===== config.mk =====
export PLATFORM = ihp-sg13g2
export DESIGN_NAME = ifu_fetch_redirect_flat
export DESIGN_NICKNAME = d
export VERILOG_FILES = /design/src/rtl/ifu_fetch_redirect_pkg.sv /design/src/rtl/ifu_fetch_redirect_if.sv /design/src/rtl/ifu_fetch_redirect_ibuf_fifo.sv /design/src/rtl/ifu_fetch_redirect.sv /design/src/flat_wrapper.sv
export SDC_FILE = /design/constraint.sdc
export NUM_CORES = 1
export LEC_CHECK = 0
export ABC_CLOCK_PERIOD_IN_PS = 2200
export BUFFER_PORTS_ARGS = -buffer_cell sg13g2_buf_2
export CORE_ASPECT_RATIO = 0.5
export CORE_MARGIN = 20
export CORE_UTILIZATION = 45
export DETAILED_ROUTE_END_ITERATION = 16
export PLACE_DENSITY = 0.66
export SLEW_MARGIN = 0
export SYNTH_ARGS = -nofsm -noshare
export SYNTH_HDL_FRONTEND = slang
export SYNTH_SLANG_ARGS = --single-unit
export TNS_END_PERCENT = 50

===== constraint.sdc =====
create_clock -name i_clk -period 2.2 [get_ports i_clk]
set_input_delay 0.11 -clock i_clk [delete_from_list [all_inputs] [get_ports i_clk]]
set_output_delay 0.11 -clock i_clk [all_outputs]
set_load 0.01 [all_outputs]

===== src/rtl/ifu_fetch_redirect_pkg.sv =====
// Shared definitions for the instruction-fetch front end.
// Holds the fetch FSM state encoding, the default reset PC, the instruction
// size in bytes, and a helper that word-aligns a redirect target.
package ifu_fetch_redirect_pkg;

    localparam logic [1:0] ST_BOOT  = 2'd0;
    localparam logic [1:0] ST_FETCH = 2'd1;
    localparam logic [1:0] ST_DRAIN = 2'd2;

    localparam logic [31:0] RESET_PC_DEFAULT = 32'h0000_0000;
    localparam logic [31:0] INSTR_BYTES      = 32'd4;

    // Clears the byte-offset bits so every fetch address is word aligned.
    function automatic logic [31:0] word_align(input logic [31:0] addr);
        return addr & ~(INSTR_BYTES - 32'd1);
    endfunction

endpackage


===== src/rtl/ifu_fetch_redirect_if.sv =====
// Bundle of the fetch unit's handshake buses.
//   redirect : i_jump_en, i_jump_addr          (execute -> fetch)
//   imem req : o_imem_req_valid, i_imem_req_ready, o_imem_addr
//   imem rsp : i_imem_rsp_valid, i_imem_rsp_data
//   decode   : o_ifu_valid, i_ifu_ready, o_ifu_instr, o_ifu_pc
// slave  : the fetch unit itself.
// master : everything around it (execute, memory, decode).
interface ifu_fetch_redirect_if;
    import ifu_fetch_redirect_pkg::*;

    logic        i_jump_en;
    logic [31:0] i_jump_addr;
    logic        o_imem_req_valid;
    logic        i_imem_req_ready;
    logic [31:0] o_imem_addr;
    logic        i_imem_rsp_valid;
    logic [31:0] i_imem_rsp_data;
    logic        o_ifu_valid;
    logic        i_ifu_ready;
    logic [31:0] o_ifu_instr;
    logic [31:0] o_ifu_pc;

    modport slave (
        input  i_jump_en, i_jump_addr, i_imem_req_ready, i_imem_rsp_valid,
               i_imem_rsp_data, i_ifu_ready,
        output o_imem_req_valid, o_imem_addr, o_ifu_valid, o_ifu_instr, o_ifu_pc
    );

    modport master (
        output i_jump_en, i_jump_addr, i_imem_req_ready, i_imem_rsp_valid,
               i_imem_rsp_data, i_ifu_ready,
        input  o_imem_req_valid, o_imem_addr, o_ifu_valid, o_ifu_instr, o_ifu_pc
    );

endinterface


===== src/rtl/ifu_fetch_redirect_ibuf_fifo.sv =====
// Instruction buffer: FIFO_DEPTH entries of {pc, instr}.
// Ports: i_clk, i_rst (async, active-high), i_push/i_push_data,
//        i_pop, i_flush, o_head_data (entry at the head), o_count.
// Flush empties the buffer and wins over a same-cycle push or pop.
// No bypass: a pushed entry is visible the cycle after the push.
module ifu_ibuf_fifo
    import ifu_fetch_redirect_pkg::*;
#(
    parameter  int FIFO_DEPTH = 2,
    localparam int AW         = $clog2(FIFO_DEPTH),
    localparam int CW         = AW + 1
) (
    input  logic          i_clk,
    input  logic          i_rst,
    input  logic          i_push,
    input  logic [63:0]   i_push_data,
    input  logic          i_pop,
    input  logic          i_flush,
    output logic [63:0]   o_head_data,
    output logic [CW-1:0] o_count
);

    logic [63:0]   mem_q [FIFO_DEPTH];
    logic [AW-1:0] wr_ptr_q, wr_ptr_d;
    logic [AW-1:0] rd_ptr_q, rd_ptr_d;
    logic [CW-1:0] count_q, count_d;
    logic          do_push, do_pop;

    assign do_push     = i_push & ~i_flush;
    assign do_pop      = i_pop & ~i_flush & (count_q != '0);
    assign o_head_data = mem_q[rd_ptr_q];
    assign o_count     = count_q;

    always_comb begin
        wr_ptr_d = wr_ptr_q;
        rd_ptr_d = rd_ptr_q;
        count_d  = count_q;
        if (i_flush) begin
            wr_ptr_d = '0;
            rd_ptr_d = '0;
            count_d  = '0;
        end else begin
            if (do_push) wr_ptr_d = wr_ptr_q + AW'(1);
            if (do_pop)  rd_ptr_d = rd_ptr_q + AW'(1);
            case ({do_push, do_pop})
                2'b10:   count_d = count_q + CW'(1);
                2'b01:   count_d = count_q - CW'(1);
                default: count_d = count_q;
            endcase
        end
    end

    always_ff @(posedge i_clk or posedge i_rst) begin
        if (i_rst) begin
            wr_ptr_q <= '0;
            rd_ptr_q <= '0;
            count_q  <= '0;
        end else begin
            wr_ptr_q <= wr_ptr_d;
            rd_ptr_q <= rd_ptr_d;
            count_q  <= count_d;
        end
    end

    // Storage carries no reset; the top masks the head while the buffer is empty.
    always_ff @(posedge i_clk) begin
        if (do_push) mem_q[wr_ptr_q] <= i_push_data;
    end

endmodule


===== src/rtl/ifu_fetch_redirect.sv =====
// Instruction-fetch front end with branch/jump redirect.
// Owns the architectural PC, issues in-order word fetches, buffers the
// returned words with their PCs and hands them to decode (valid/ready).
// A redirect flushes the buffer, restarts fetch at the target and drops
// the responses of fetches that were still in flight.
// Ports: i_clk, i_rst (async, active-high), bus (ifu_fetch_redirect_if.slave).
module ifu_fetch_redirect
    import ifu_fetch_redirect_pkg::*;
#(
    parameter logic [31:0] RESET_PC   = RESET_PC_DEFAULT,
    parameter int          FIFO_DEPTH = 2
) (
    input  logic                 i_clk,
    input  logic                 i_rst,
    ifu_fetch_redirect_if.slave  bus
);

    localparam int          CW      = $clog2(FIFO_DEPTH) + 1;
    localparam logic [CW:0] DEPTH_C = FIFO_DEPTH[CW:0];

    logic [1:0]    state_q, state_d;
    logic [31:0]   pc_q, pc_d;
    logic [31:0]   resp_pc_q, resp_pc_d;
    logic [CW-1:0] outst_q, outst_d;
    logic [CW-1:0] squash_q, squash_d;

    logic [CW-1:0] fifo_count;
    logic [63:0]   fifo_head;
    logic [CW:0]   inflight;
    logic [31:0]   jump_tgt;
    logic          req_valid, req_fire, rsp_live;
    logic          push, pop, flush, ifu_valid;

    assign jump_tgt  = word_align(bus.i_jump_addr);
    assign inflight  = {1'b0, outst_q} + {1'b0, fifo_count};
    // Credit rule: never have more words requested or buffered than slots.
    assign req_valid = (state_q == ST_FETCH) && (inflight < DEPTH_C) && !bus.i_jump_en;
    assign req_fire  = req_valid & bus.i_imem_req_ready;
    // Responses with nothing outstanding belong to fetches issued before a reset.
    assign rsp_live  = bus.i_imem_rsp_valid && (outst_q != '0);
    assign ifu_valid = (state_q != ST_DRAIN) && (fifo_count != '0);
    assign pop       = ifu_valid & bus.i_ifu_ready;

    assign bus.o_imem_req_valid = req_valid;
    assign bus.o_imem_addr      = pc_q;
    assign bus.o_ifu_valid      = ifu_valid;
    assign bus.o_ifu_instr      = ifu_valid ? fifo_head[31:0]  : '0;
    assign bus.o_ifu_pc         = ifu_valid ? fifo_head[63:32] : '0;

    always_comb begin
        state_d   = state_q;
        pc_d      = pc_q;
        resp_pc_d = resp_pc_q;
        outst_d   = outst_q;
        squash_d  = squash_q;
        push      = 1'b0;
        flush     = 1'b0;
        case (state_q)
            ST_BOOT: state_d = ST_FETCH;
            ST_FETCH: begin
                if (bus.i_jump_en) begin
                    // In-flight words become squash credits; a response landing
                    // this very cycle is already stale and is simply not pushed.
                    pc_d      = jump_tgt;
                    resp_pc_d = jump_tgt;
                    flush     = 1'b1;
                    outst_d   = '0;
                    squash_d  = outst_q - CW'(rsp_live);
                    state_d   = (squash_d != '0) ? ST_DRAIN : ST_FETCH;
                end else begin
                    if (req_fire) pc_d = pc_q + INSTR_BYTES;
                    if (rsp_live) begin
                        push      = 1'b1;
                        resp_pc_d = resp_pc_q + INSTR_BYTES;
                    end
                    outst_d = outst_q + CW'(req_fire) - CW'(rsp_live);
                end
            end
            ST_DRAIN: begin
                // A further redirect only moves the restart point; the stale
                // responses still pending are counted by squash as before.
                if (bus.i_jump_en) begin
                    pc_d      = jump_tgt;
                    resp_pc_d = jump_tgt;
                end
                if (squash_q == '0) begin
                    state_d = ST_FETCH;
                end else if (bus.i_imem_rsp_valid) begin
                    squash_d = squash_q - CW'(1);
                end
            end
            default: state_d = ST_BOOT;
        endcase
    end

    always_ff @(posedge i_clk or posedge i_rst) begin
        if (i_rst) begin
            state_q   <= ST_BOOT;
            pc_q      <= RESET_PC;
            resp_pc_q <= RESET_PC;
            outst_q   <= '0;
            squash_q  <= '0;
        end else begin
            state_q   <= state_d;
            pc_q      <= pc_d;
            resp_pc_q <= resp_pc_d;
            outst_q   <= outst_d;
            squash_q  <= squash_d;
        end
    end

    ifu_ibuf_fifo #(.FIFO_DEPTH(FIFO_DEPTH)) u_ibuf (
        .i_clk       (i_clk),
        .i_rst       (i_rst),
        .i_push      (push),
        .i_push_data ({resp_pc_q, bus.i_imem_rsp_data}),
        .i_pop       (pop),
        .i_flush     (flush),
        .o_head_data (fifo_head),
        .o_count     (fifo_count)
    );

endmodule


===== src/flat_wrapper.sv =====
// flat-port wrapper written by rule: the top's interface ports become plain ports
module ifu_fetch_redirect_flat import ifu_fetch_redirect_pkg::*;
#(
    parameter logic [31:0] RESET_PC   = RESET_PC_DEFAULT,
    parameter int          FIFO_DEPTH = 2
)
  (i_clk, i_rst, bus_i_jump_en, bus_i_jump_addr, bus_i_imem_req_ready, bus_i_imem_rsp_valid, bus_i_imem_rsp_data, bus_i_ifu_ready, bus_o_imem_req_valid, bus_o_imem_addr, bus_o_ifu_valid, bus_o_ifu_instr, bus_o_ifu_pc);
  ifu_fetch_redirect_if bus_i ();
  input  logic i_clk;
  input  logic i_rst;
  input wire logic [$bits(bus_i.i_jump_en)-1:0] bus_i_jump_en;
  input wire logic [$bits(bus_i.i_jump_addr)-1:0] bus_i_jump_addr;
  input wire logic [$bits(bus_i.i_imem_req_ready)-1:0] bus_i_imem_req_ready;
  input wire logic [$bits(bus_i.i_imem_rsp_valid)-1:0] bus_i_imem_rsp_valid;
  input wire logic [$bits(bus_i.i_imem_rsp_data)-1:0] bus_i_imem_rsp_data;
  input wire logic [$bits(bus_i.i_ifu_ready)-1:0] bus_i_ifu_ready;
  output wire logic [$bits(bus_i.o_imem_req_valid)-1:0] bus_o_imem_req_valid;
  output wire logic [$bits(bus_i.o_imem_addr)-1:0] bus_o_imem_addr;
  output wire logic [$bits(bus_i.o_ifu_valid)-1:0] bus_o_ifu_valid;
  output wire logic [$bits(bus_i.o_ifu_instr)-1:0] bus_o_ifu_instr;
  output wire logic [$bits(bus_i.o_ifu_pc)-1:0] bus_o_ifu_pc;
  assign bus_i.i_jump_en = bus_i_jump_en;
  assign bus_i.i_jump_addr = bus_i_jump_addr;
  assign bus_i.i_imem_req_ready = bus_i_imem_req_ready;
  assign bus_i.i_imem_rsp_valid = bus_i_imem_rsp_valid;
  assign bus_i.i_imem_rsp_data = bus_i_imem_rsp_data;
  assign bus_i.i_ifu_ready = bus_i_ifu_ready;
  assign bus_o_imem_req_valid = bus_i.o_imem_req_valid;
  assign bus_o_imem_addr = bus_i.o_imem_addr;
  assign bus_o_ifu_valid = bus_i.o_ifu_valid;
  assign bus_o_ifu_instr = bus_i.o_ifu_instr;
  assign bus_o_ifu_pc = bus_i.o_ifu_pc;
  ifu_fetch_redirect #(.RESET_PC(RESET_PC), .FIFO_DEPTH(FIFO_DEPTH)) u_core (.i_clk(i_clk), .i_rst(i_rst), .bus(bus_i));
endmodule

==> metrics.txt, run 1 <==
status finished with violations; violated checks max-fanout violations; Synth Instances roughly 1100; worst hold stages 2; Maximum Capacitance Violations 0; YS warnings 1; prevailing post-synth register cell dfrbpq_1; Finished Cell Area 23800 µm²; IO Port Bufs roughly 160; max_slew headroom 80.9%; core area approximately 40000 µm²; leading area contributor after synthesis dfrbpq_1; Avg Vias per Cell 5.91; DRT iter0 DRCs a little under 500; WL Metal4 ~1100 µm; share of cells above drive strength 1 between 15 and 20%; DRT Pass-1 Iters 5; reg-to-reg startpoint u_core.state_q[1]; maximum VDD drop around 0.01 V; Pwr Density 667 nW/µm²; HP Class in2reg; RSZ-0062 raised after global routing false; Top Ports about 170; Avg WL per Cell 26.7 µm; Total Nets Final about 1500; final hold violations 0; mapped cell area 18900 µm²; Startpoint Class flop; Post-CTS Setup Bufs 0; vias just under 9000; Critical Path RT approximately 2100 ps; HP Start bus_i_imem_rsp_data[25]; hold endpoint u_core.u_ibuf.mem_q[1][25]; Worst Setup Slack, final ~360 ps; tap cells 0; antenna cells 0; critical path data arrival time 1730 ps; die area a little over 60000 µm²; number of global-route vias before repair ~9000; sequential fraction of the synthesis area approximately half; routed length on Metal2 roughly 21000 µm; most common cell in the netlist dfrbpq_1; Max FO, Critical Path 8; Slowest-stage cell, CP nand2_1; Residual DRC 0; part of the cycle the worst path needs between 80% and 90%; CP most frequent cell buf_1; Initial Util 46.7%; Placed Area roughly 21000 µm²; syn_area_per_cell 17.4 µm²; Hold Buf Count CTS 26; Worst R2R End u_core.bus.o_imem_addr[12]; R2R setup slack ~410 ps; Post-DP HPWL 30600 µm; Clock Skews between 5 and 6 ps; clock sink total approximately 190; Max Slew Vio Count 0; pins over their fanout limit 1; Post-synth top cells 194 x dfrbpq_1, 126 x mux2_1, 115 x nor2_1; post-layout minimum cycle time around 1800 ps; worst setup path category reg2out; Die W between 300 and 400 µm; Distinct cells, synth 36; total gr overflow 0; crit-path cells buf_1 -> nand2b_1 -> nand2_1 -> buf_1 -> buf_1 -> nor2_1 -> buf_2; TritonCTS clock tree built; post-place setup slack roughly 450 ps; aggregate routed wire length approximately 40000 µm; post-CTS sizing 0; Clock Latency Late Sink a little under 300 ps; R2R cell count 8; Worst-path clk slew about 20 ps; largest cells by area after synthesis dfrbpq_1 50%, mux2_1 12%, a21oi_1 5.1%; Achievable Freq approximately 540 MHz; antenna-violating nets left 0; Die H around 180 µm; Max clock buf depth 3; worst-margin pin slew ~480 ps; Clock Tree Root buf_16; row count 37; endpoints failing setup 0; global-route wire length before repair between 60000 and 70000 µm; largest net degree at the start of global routing 17; flops & latches, synth roughly 190; number of buffers created by CTS just under 50; Critical Path End Type primary output; initial antenna violation count 0; CTS H-tree depth 5; DR WL Metal3 16900 µm; leakage between 1000 and 1500 nW; synthesis-to-finish area growth 25.8%; share of the synthesized area in the top cell type 50.3%; Tot GR Track Use between 8 and 9%; sum of negative setup slack 0 ps; CP peak stage delay between 200 and 300 ps; gp weighted congestion 0.481
## per-layer routing
layer | vias up | share of wire (%) | global-route usage [%]
Metal1 | 4556 | - | -
Metal2 | 3900 | 54 | 20.9
Metal3 | 218 | 43 | 13.3
Metal4 | 4 | 2.7 | 0.0356
Metal5 | - | 0.066 | 0
## flip-flops by register name, indices dropped and copies added (netlist names)
name / count
u_core.squash_q: 2
u_core.u_ibuf.mem_q: 124
u_core.u_ibuf.o_count: 2
u_core.outst_q: 2
u_core.state_q: 2
u_core.bus.o_imem_addr: 30
u_core.u_ibuf.rd_ptr_q: 1
u_core.u_ibuf.wr_ptr_q: 1
u_core.resp_pc_q: 30
## critical path, delay by kind of cell, from the launching register on
family	cells	cell delay, ps
flops	1	170
simple gates	3	580
buf+inv	4	680
## layout by cell type (no fill, tap or decap), drive strengths merged
cell / n
xor2: 2
or2: 12
tielo: 4
a22oi: 23
nand2b: 17
mux2: 126
and3: 9
nand4: 15
and4: 12
tiehi: 124
nor2: 115
a221oi: 16
dlygate4sd3: 29
nand3b: 2
dfrbpq: 194
nor3: 26
nand2: 44
o21ai: 70
xnor2: 3
inv: 43
or3: 2
a21oi: 106
and2: 15
buf: 330
nand3: 22
nor4: 24
nor2b: 70
a21o: 13
## cell families (layout without fill, tap and decap cells)
group	Yosys count	count (layout)	synth area share, %
and+or+nand+nor	385	385	18.3
muxes	126	126	12.1
DFF	194	194	50.3
other	2	128	0.0768
buffers and inverters	147	402	7.02
AOI/OAI and AO/OA	228	228	11.9
xor gates and xnor gates	5	5	0.384
## per-stage QoR
step | hold WS (ps) | instances | total power, mW | utilization [%]
floorplan | 219 | 1213 | 10.2 | -
global placement | 257 | 1388 | 11.2 | 52.1
detailed placement | 265 | 1388 | 11.4 | 52.1
CTS | 1.07 | 1465 | 15.9 | 58.6
global route | 9.34 | 1468 | 16.6 | 58.8
finish | 29.3 | 1468 | 15.9 | 58.8
## worst max-delay path by stage
| stage | start | end | slack, ps |
|---|---|---|---|
| final | u_core.state_q[1] | bus_o_ifu_instr[20] | 360 |
| after global routing | u_core.state_q[1] | bus_o_ifu_instr[20] | 180 |
| after CTS | u_core.state_q[1] | bus_o_ifu_instr[23] | 310 |
| after detailed placement | u_core.state_q[1] | u_core.u_ibuf.mem_q[0][17] | 450 |
| after global placement | u_core.state_q[1] | u_core.u_ibuf.mem_q[0][16] | 470 |
| after floorplan | i_rst | u_core.bus.o_imem_addr[10] | 660 |
## area by class of cell
class | count | area [µm²]
flip-flops and latches | 194 | 9500
repair buffers | 310 | 2830
clock buffers | 49 | 2220
multi-input cells | 744 | 8060
tie cells | 128 | 929
inverters | 41 | 223
fillers | 2122 | 16700
clock inverters | 2 | 10.9
## power by group
| group | switching, mW | internal (mW) |
|---|---|---|
| logic | 1.83 | 1.77 |
| clock network | 1.26 | 3.23 |
| registers | 0.821 | 6.94 |
(Power assumes the default switching activity.)
==> inputs of run 2 (changes only) <==
- ABC_AREA: not set -> 1
- ABC_CLOCK_PERIOD_IN_PS: 2200 -> 1800
- PLACE_DENSITY: 0.66 -> 0.67
- clock period: 2.2 -> 1.8 ns (I/O delays scaled with it)
==> run 2 against run 1 <==
Net effect:
- critical path depth is 10 higher
- count of clock-buffer cells in the layout stayed put
- sequential power is 15% higher
- non-clock buffer count is 102 higher
- critical endpoint is now u_core.resp_pc_q[31]
- synthesized cell count is 12% higher
- the flow finishes with violations (max-fanout violations, negative setup slack)
==> metrics.txt, run 2 <==
Worst R2R End u_core.resp_pc_q[31]; total power 19.7 mW; violated checks max-fanout violations, negative setup slack; Residual DRC 0; worst setup path category reg2reg; Startpoint Class flop; CTS H-tree depth 5; most flop-heavy register u_core.u_ibuf.mem_q; prevailing post-synth register cell dfrbpq_1; HP Start bus_i_jump_addr[29]; FILL cells roughly 2000; Avg Vias per Cell roughly 5.4; flops & latches, synth between 150 and 200; Total Nets Final 1805; largest cells by area after synthesis dfrbpq_1 53%, nand2_1 8.0%, o21ai_1 7.5%; reg-to-reg startpoint u_core.resp_pc_q[2]; Post-synth top cells 197 x nand2_1, 194 x dfrbpq_1, 150 x inv_1; Avg WL per Cell 22.4 µm; post-place setup slack -305 ps; leading area contributor after synthesis dfrbpq_1; synthesis-to-finish area growth 35.4%; max_slew headroom a little over four fifths; vias just over 9000; Distinct cells, synth 24; aggregate routed wire length between 30000 and 40000 µm; share of cells above drive strength 1 between 10% and 20%; most frequent cells in the layout 192 x buf_1, 191 x dfrbpq_1, 188 x nand2_1; HP Class in2reg; die area 58100 µm²; Clock Latency Late Sink ~290 ps; maximum VDD drop approximately 0.013 V; leakage 1050 nW; part of the cycle the worst path needs 123%; RSZ-0062 raised after global routing true; mapped cell area 17800 µm²; sum of negative setup slack -3850 ps; initial antenna violation count 0; Initial Util a little under half; pins over their fanout limit 1; IO Port Bufs 161; critical path data arrival time around 2400 ps; Max FO, Critical Path 3; Max Slew Vio Count 0; worst-margin pin slew roughly 400 ps; Maximum Capacitance Violations 0; total gr overflow 0; status finished with violations; Achievable Freq between 400 and 500 MHz; Synth Instances between 1000 and 1500; worst hold stages 3; Largest register FFs 124; Pwr Density between 800 and 900 nW/µm²; antenna cells 0; largest net degree at the start of global routing 17; hold_ws 22.3 ps; syn_area_per_cell 14.6 µm²; endpoints failing setup 16; Worst-path clk slew roughly 20 ps; hold endpoint u_core.resp_pc_q[29]; global-route wire length before repair between 60000 and 70000 µm; R2R setup slack -420 ps; commonest non-fill, non-tap cell in the layout buf_1; Worst Setup Slack, final -417 ps; Tot GR Track Use between 8 and 9%; Critical Path End Type flop; most common cell in the netlist nand2_1; share of the synthesized area in the top cell type between 50% and 60%; Top Ports between 150 and 200; Clock Skews 5.96 ps; R2R cell count 17; final hold violations 0; DRT Pass-1 Iters 4; number of global-route vias before repair 9375; Critical Path RT roughly 2000 ps; sequential fraction of the synthesis area between 50 and 60%; clock sink total 194; Die H ~180 µm; Finished Cell Area between 20000 and 25000 µm²; Max clock buf depth 3; gp weighted congestion ~0.5; core area 38300 µm²; number of buffers created by CTS 49; tap cells 0; Post-DP HPWL between 30000 and 40000 µm; Clock Tree Root buf_16; post-layout minimum cycle time roughly 2200 ps; Die W between 300 and 400 µm; DRT iter0 DRCs about 500; antenna-violating nets left 0; YS warnings 1; TritonCTS clock tree built; row count 36; Placed Area approximately 21000 µm²
-- run 2: repair_timing --
| item | CTS | global route |
|---|---|---|
| endpoints found under the hold margin | 62 | 0 |
| gates resized for setup | 6 | 30 |
| setup buffers | 30 | 11 |
| pin swaps | 2 | 13 |
| endpoints found under the setup margin | 17 | 56 |
| hold buffers | 32 | 0 |
-- run 2: layout make-up --
type | count | area [µm²] | area share (%)
sequential | 194 | 9510 | 39.4
clock inverter | 2 | 10.9 | 0.0451
inverter | 150 | 836 | 3.47
timing repair buffer | 412 | 3630 | 15.1
clock buffer | 49 | 2220 | 9.21
tie | 128 | 929 | 3.85
multi-input combinational | 800 | 6990 | 29.0
-- run 2: power breakdown --
part	switching (mW)	internal [mW]
clock network	1.55	3.95
registers	0.588	8.32
logic	3.12	2.13
-- run 2: metrics by stage --
stage          cells  utilization, %
2_1_floorplan   1347               -
3_3_place_gp    1623            55.1
3_5_place_dp    1623            55.1
4_1_cts         1736            62.9
5_1_grt         1735            63.1
6_report        1735            63.1
-- run 2: how the worst max path moves through the flow --
stage                              start                          to  slack, ps  depth (start not counted)
3_5_place_dp         u_core.resp_pc_q[3]        u_core.resp_pc_q[31]       -310                         16
5_1_grt              u_core.resp_pc_q[2]        u_core.resp_pc_q[30]       -570                         17
3_3_place_gp   u_core.bus.o_imem_addr[4]  u_core.bus.o_imem_addr[29]       -250                         17
4_1_cts              u_core.resp_pc_q[2]        u_core.resp_pc_q[31]       -310                         16
2_1_floorplan  u_core.bus.o_imem_addr[3]  u_core.bus.o_imem_addr[31]       -480                         16
6_report             u_core.resp_pc_q[2]        u_core.resp_pc_q[31]       -420                         17
-- run 2: worst max-delay path: stages (launching register included) --
cell and delay (ps):
dfrbpq_1 190, nand2_2 60, nor3_2 90, nand4_1 140, buf_1 100, nor3_2 90, nand4_1 150, nor3_2 110
nand4_1 180, nor3_2 120, nand3_1 140, nor3_2 110, nand3_1 140, nor3_2 140, buf_1 100, nand3_1 90
nand3_1 80, a21oi_1 60
-- run 2: cell families (layout without fill, tap and decap cells) --
group,count (synthesis),after routing,synth area share [%]
buf+inv,225,613,7.73
flops,194,194,53.3
compound gates,323,323,17.1
other cells,2,128,0.0814
xor+xnor,2,2,0.163
simple gates,475,475,21.6
-- run 2: layer usage --
metal	GRT usage, %	part of all wire, %	routed length, µm	up-vias
Metal2	22.8	57	22200	4073
Metal1	-	-	-	5046
Metal5	0	0	0	-
Metal3	13.0	40	15700	197
Metal4	0.0147	2.8	1100	0
==> inputs of run 3 (changes only) <==
- ABC_CLOCK_PERIOD_IN_PS: 1800 -> 2000
- PLACE_DENSITY: 0.67 -> 0.7
- SKIP_LAST_GASP: not set -> 1
- clock period: 1.8 -> 2 ns (I/O delays scaled with it)
==> run 3 against run 2 <==
Net effect:
- flip-flop and latch count unchanged
- die area stayed put
- worst setup slack better by 150 ps
- non-clock buffer count fell by 25
- the flow still finishes with violations (max-fanout violations, negative setup slack)
==> metrics.txt, run 3 (synthesis gave the netlist of run 2 again) <==
final hold violations 0; worst-margin pin slew about 270 ps; antenna-violating nets left 0; post-layout minimum cycle time 2270 ps; Initial Util between 40% and 50%; Achievable Freq about 440 MHz; worst setup path category reg2reg; Post-DP HPWL ~30000 µm; Placed Area 20900 µm²; Worst-path clk slew about 20 ps; CP most frequent cell nor3_2; most frequent cells in the layout 193 x dfrbpq_1, 191 x nand2_1, 181 x buf_1; most flop-heavy register u_core.u_ibuf.mem_q; Avg WL per Cell approximately 23 µm; commonest non-fill, non-tap cell in the layout dfrbpq_1; vias between 9000 and 10000; Avg Vias per Cell around 5.5; CTS H-tree depth 5; violated checks max-fanout violations, negative setup slack; R2R cell count 18; part of the cycle the worst path needs 114%; DRT iter0 DRCs 523; FILL cells between 1500 and 2000; Largest register FFs between 100 and 150; Startpoint Class flop; Clock Skews ~5.7 ps; Max Slew Vio Count 0; Pwr Density between 700 and 800 nW/µm²; global-route wire length before repair between 60000 and 70000 µm; maximum VDD drop 0.0120 V; Clock Latency Late Sink just under 300 ps; IO Port Bufs around 160; row count 36; Total Nets Final 1780; Slowest-stage cell, CP nand4_1; hold_ws 24.6 ps; Worst Setup Slack, final -271 ps; status finished with violations; number of buffers created by CTS 49; routed length on Metal2 approximately 23000 µm; Residual DRC 0; Max FO, Critical Path 2; max_slew headroom 89.2%; largest net degree at the start of global routing 17; Max clock buf depth 3; critical path data arrival time roughly 2400 ps; initial antenna violation count 0; RSZ-0062 raised after global routing true; HP Class in2reg; buffer and inverter count on the worst path 3; share of cells above drive strength 1 roughly 15%; die area 58100 µm²; Die W approximately 320 µm; synthesis-to-finish area growth 33.9%; TritonCTS clock tree built; Top delay family on crit path simple AND/OR/NAND/NOR gates; Maximum Capacitance Violations 0; gp weighted congestion between 0.4 and 0.5; number of global-route vias before repair 9366; Critical Path End Type flop; antenna cells 0; Top Ports 168; worst hold stages 3; Clock Tree Root buf_16; total gr overflow 0; total power around 18 mW; clock sink total roughly 190; Die H approximately 180 µm; Tot GR Track Use 8.78%; core area roughly 38000 µm²; Critical Path RT roughly 2200 ps; DR WL Metal3 between 15000 and 20000 µm; WL Metal4 between 1000 and 1500 µm; CP peak stage delay ~190 ps; # placed instances 1603; Post-Layout Cell Count between 1500 and 2000; sum of negative setup slack -1830 ps; CP Depth 18; Finished Cell Area 23900 µm²; leakage between 1000 and 1500 nW; aggregate routed wire length between 30000 and 40000 µm; pins over their fanout limit 1; endpoints failing setup 12; DRT Pass-1 Iters 4; tap cells 0; Top Layer Used Metal5; crit-path cells nand2_2 -> nor3_2 -> nand4_1 -> nor3_2 -> nand4_1 -> buf_2 -> nor3_2 -> nand4_1 -> nor3_2 -> nand3_1 -> nor3_2 -> nand3_1 -> nor3_2 -> buf_2 -> inv_2 -> nand2_2 -> nand3_1 -> a22oi_1
run 3: changes by cell type in the layout (fill, tap and decap cells not counted), sizes merged:
cell / before / now
buf: 429 / 407
dlygate4sd3: 32 / 29
run 3: path summary, 6_finish.rpt:
kind | from | end | slack [ps]
worst max register to register | u_core.resp_pc_q[3] | u_core.resp_pc_q[30] | -270
max in group asynchronous | i_rst | u_core.squash_q[0] | 1260
worst min register to register | u_core.u_ibuf.mem_q[0][7] | u_core.u_ibuf.mem_q[0][7] | 280
min in group asynchronous | i_rst | u_core.bus.o_imem_addr[27] | 310
worst min-delay path | bus_i_imem_rsp_data[25] | u_core.u_ibuf.mem_q[1][25] | 20
worst max-delay path | u_core.resp_pc_q[3] | u_core.resp_pc_q[30] | -270
run 3: repair_timing:
action / in CTS / in global routing
gates resized for setup: 8 / 14
endpoints found under the setup margin: 11 / 26
hold buffers: 29 / 0
hold endpoints to repair: 50 / 0
setup buffers: 36 / 10
pin swaps: 2 / 9
run 3: final cells by class:
cell class | instances | area [µm²] | share of cell area (%)
clock buffer | 49 | 2220 | 9.31
clock inverter | 2 | 10.9 | 0.0456
inverter | 150 | 829 | 3.47
multi-input combinational | 800 | 6970 | 29.2
sequential | 194 | 9510 | 39.8
tie | 128 | 929 | 3.89
timing repair buffer | 387 | 3400 | 14.2
run 3: worst min-delay path: stages:
cell and delay (ps):
buf_2 60, inv_1 50, o21ai_1 60
run 3: power by group:
| part | internal [mW] | total, mW | switching [mW] |
|---|---|---|---|
| Combinational | 1.83 | 4.62 | 2.79 |
| Sequential | 7.49 | 8.05 | 0.558 |
| Clock | 3.55 | 4.94 | 1.39 |
run 3: layer usage:
layer	vias to the layer above	track usage, %
Metal1	4993	-
Metal5	-	0
Metal4	2	0.330
Metal3	238	12.4
Metal2	4104	23.6
run 3: stage by stage:
step | setup slack (ps) | util [%]
global route | -426 | 62.4
CTS | -119 | 62.4
floorplan | -275 | -
finish | -271 | 62.4
global placement | -34.6 | 54.6
detailed placement | -131 | 54.6
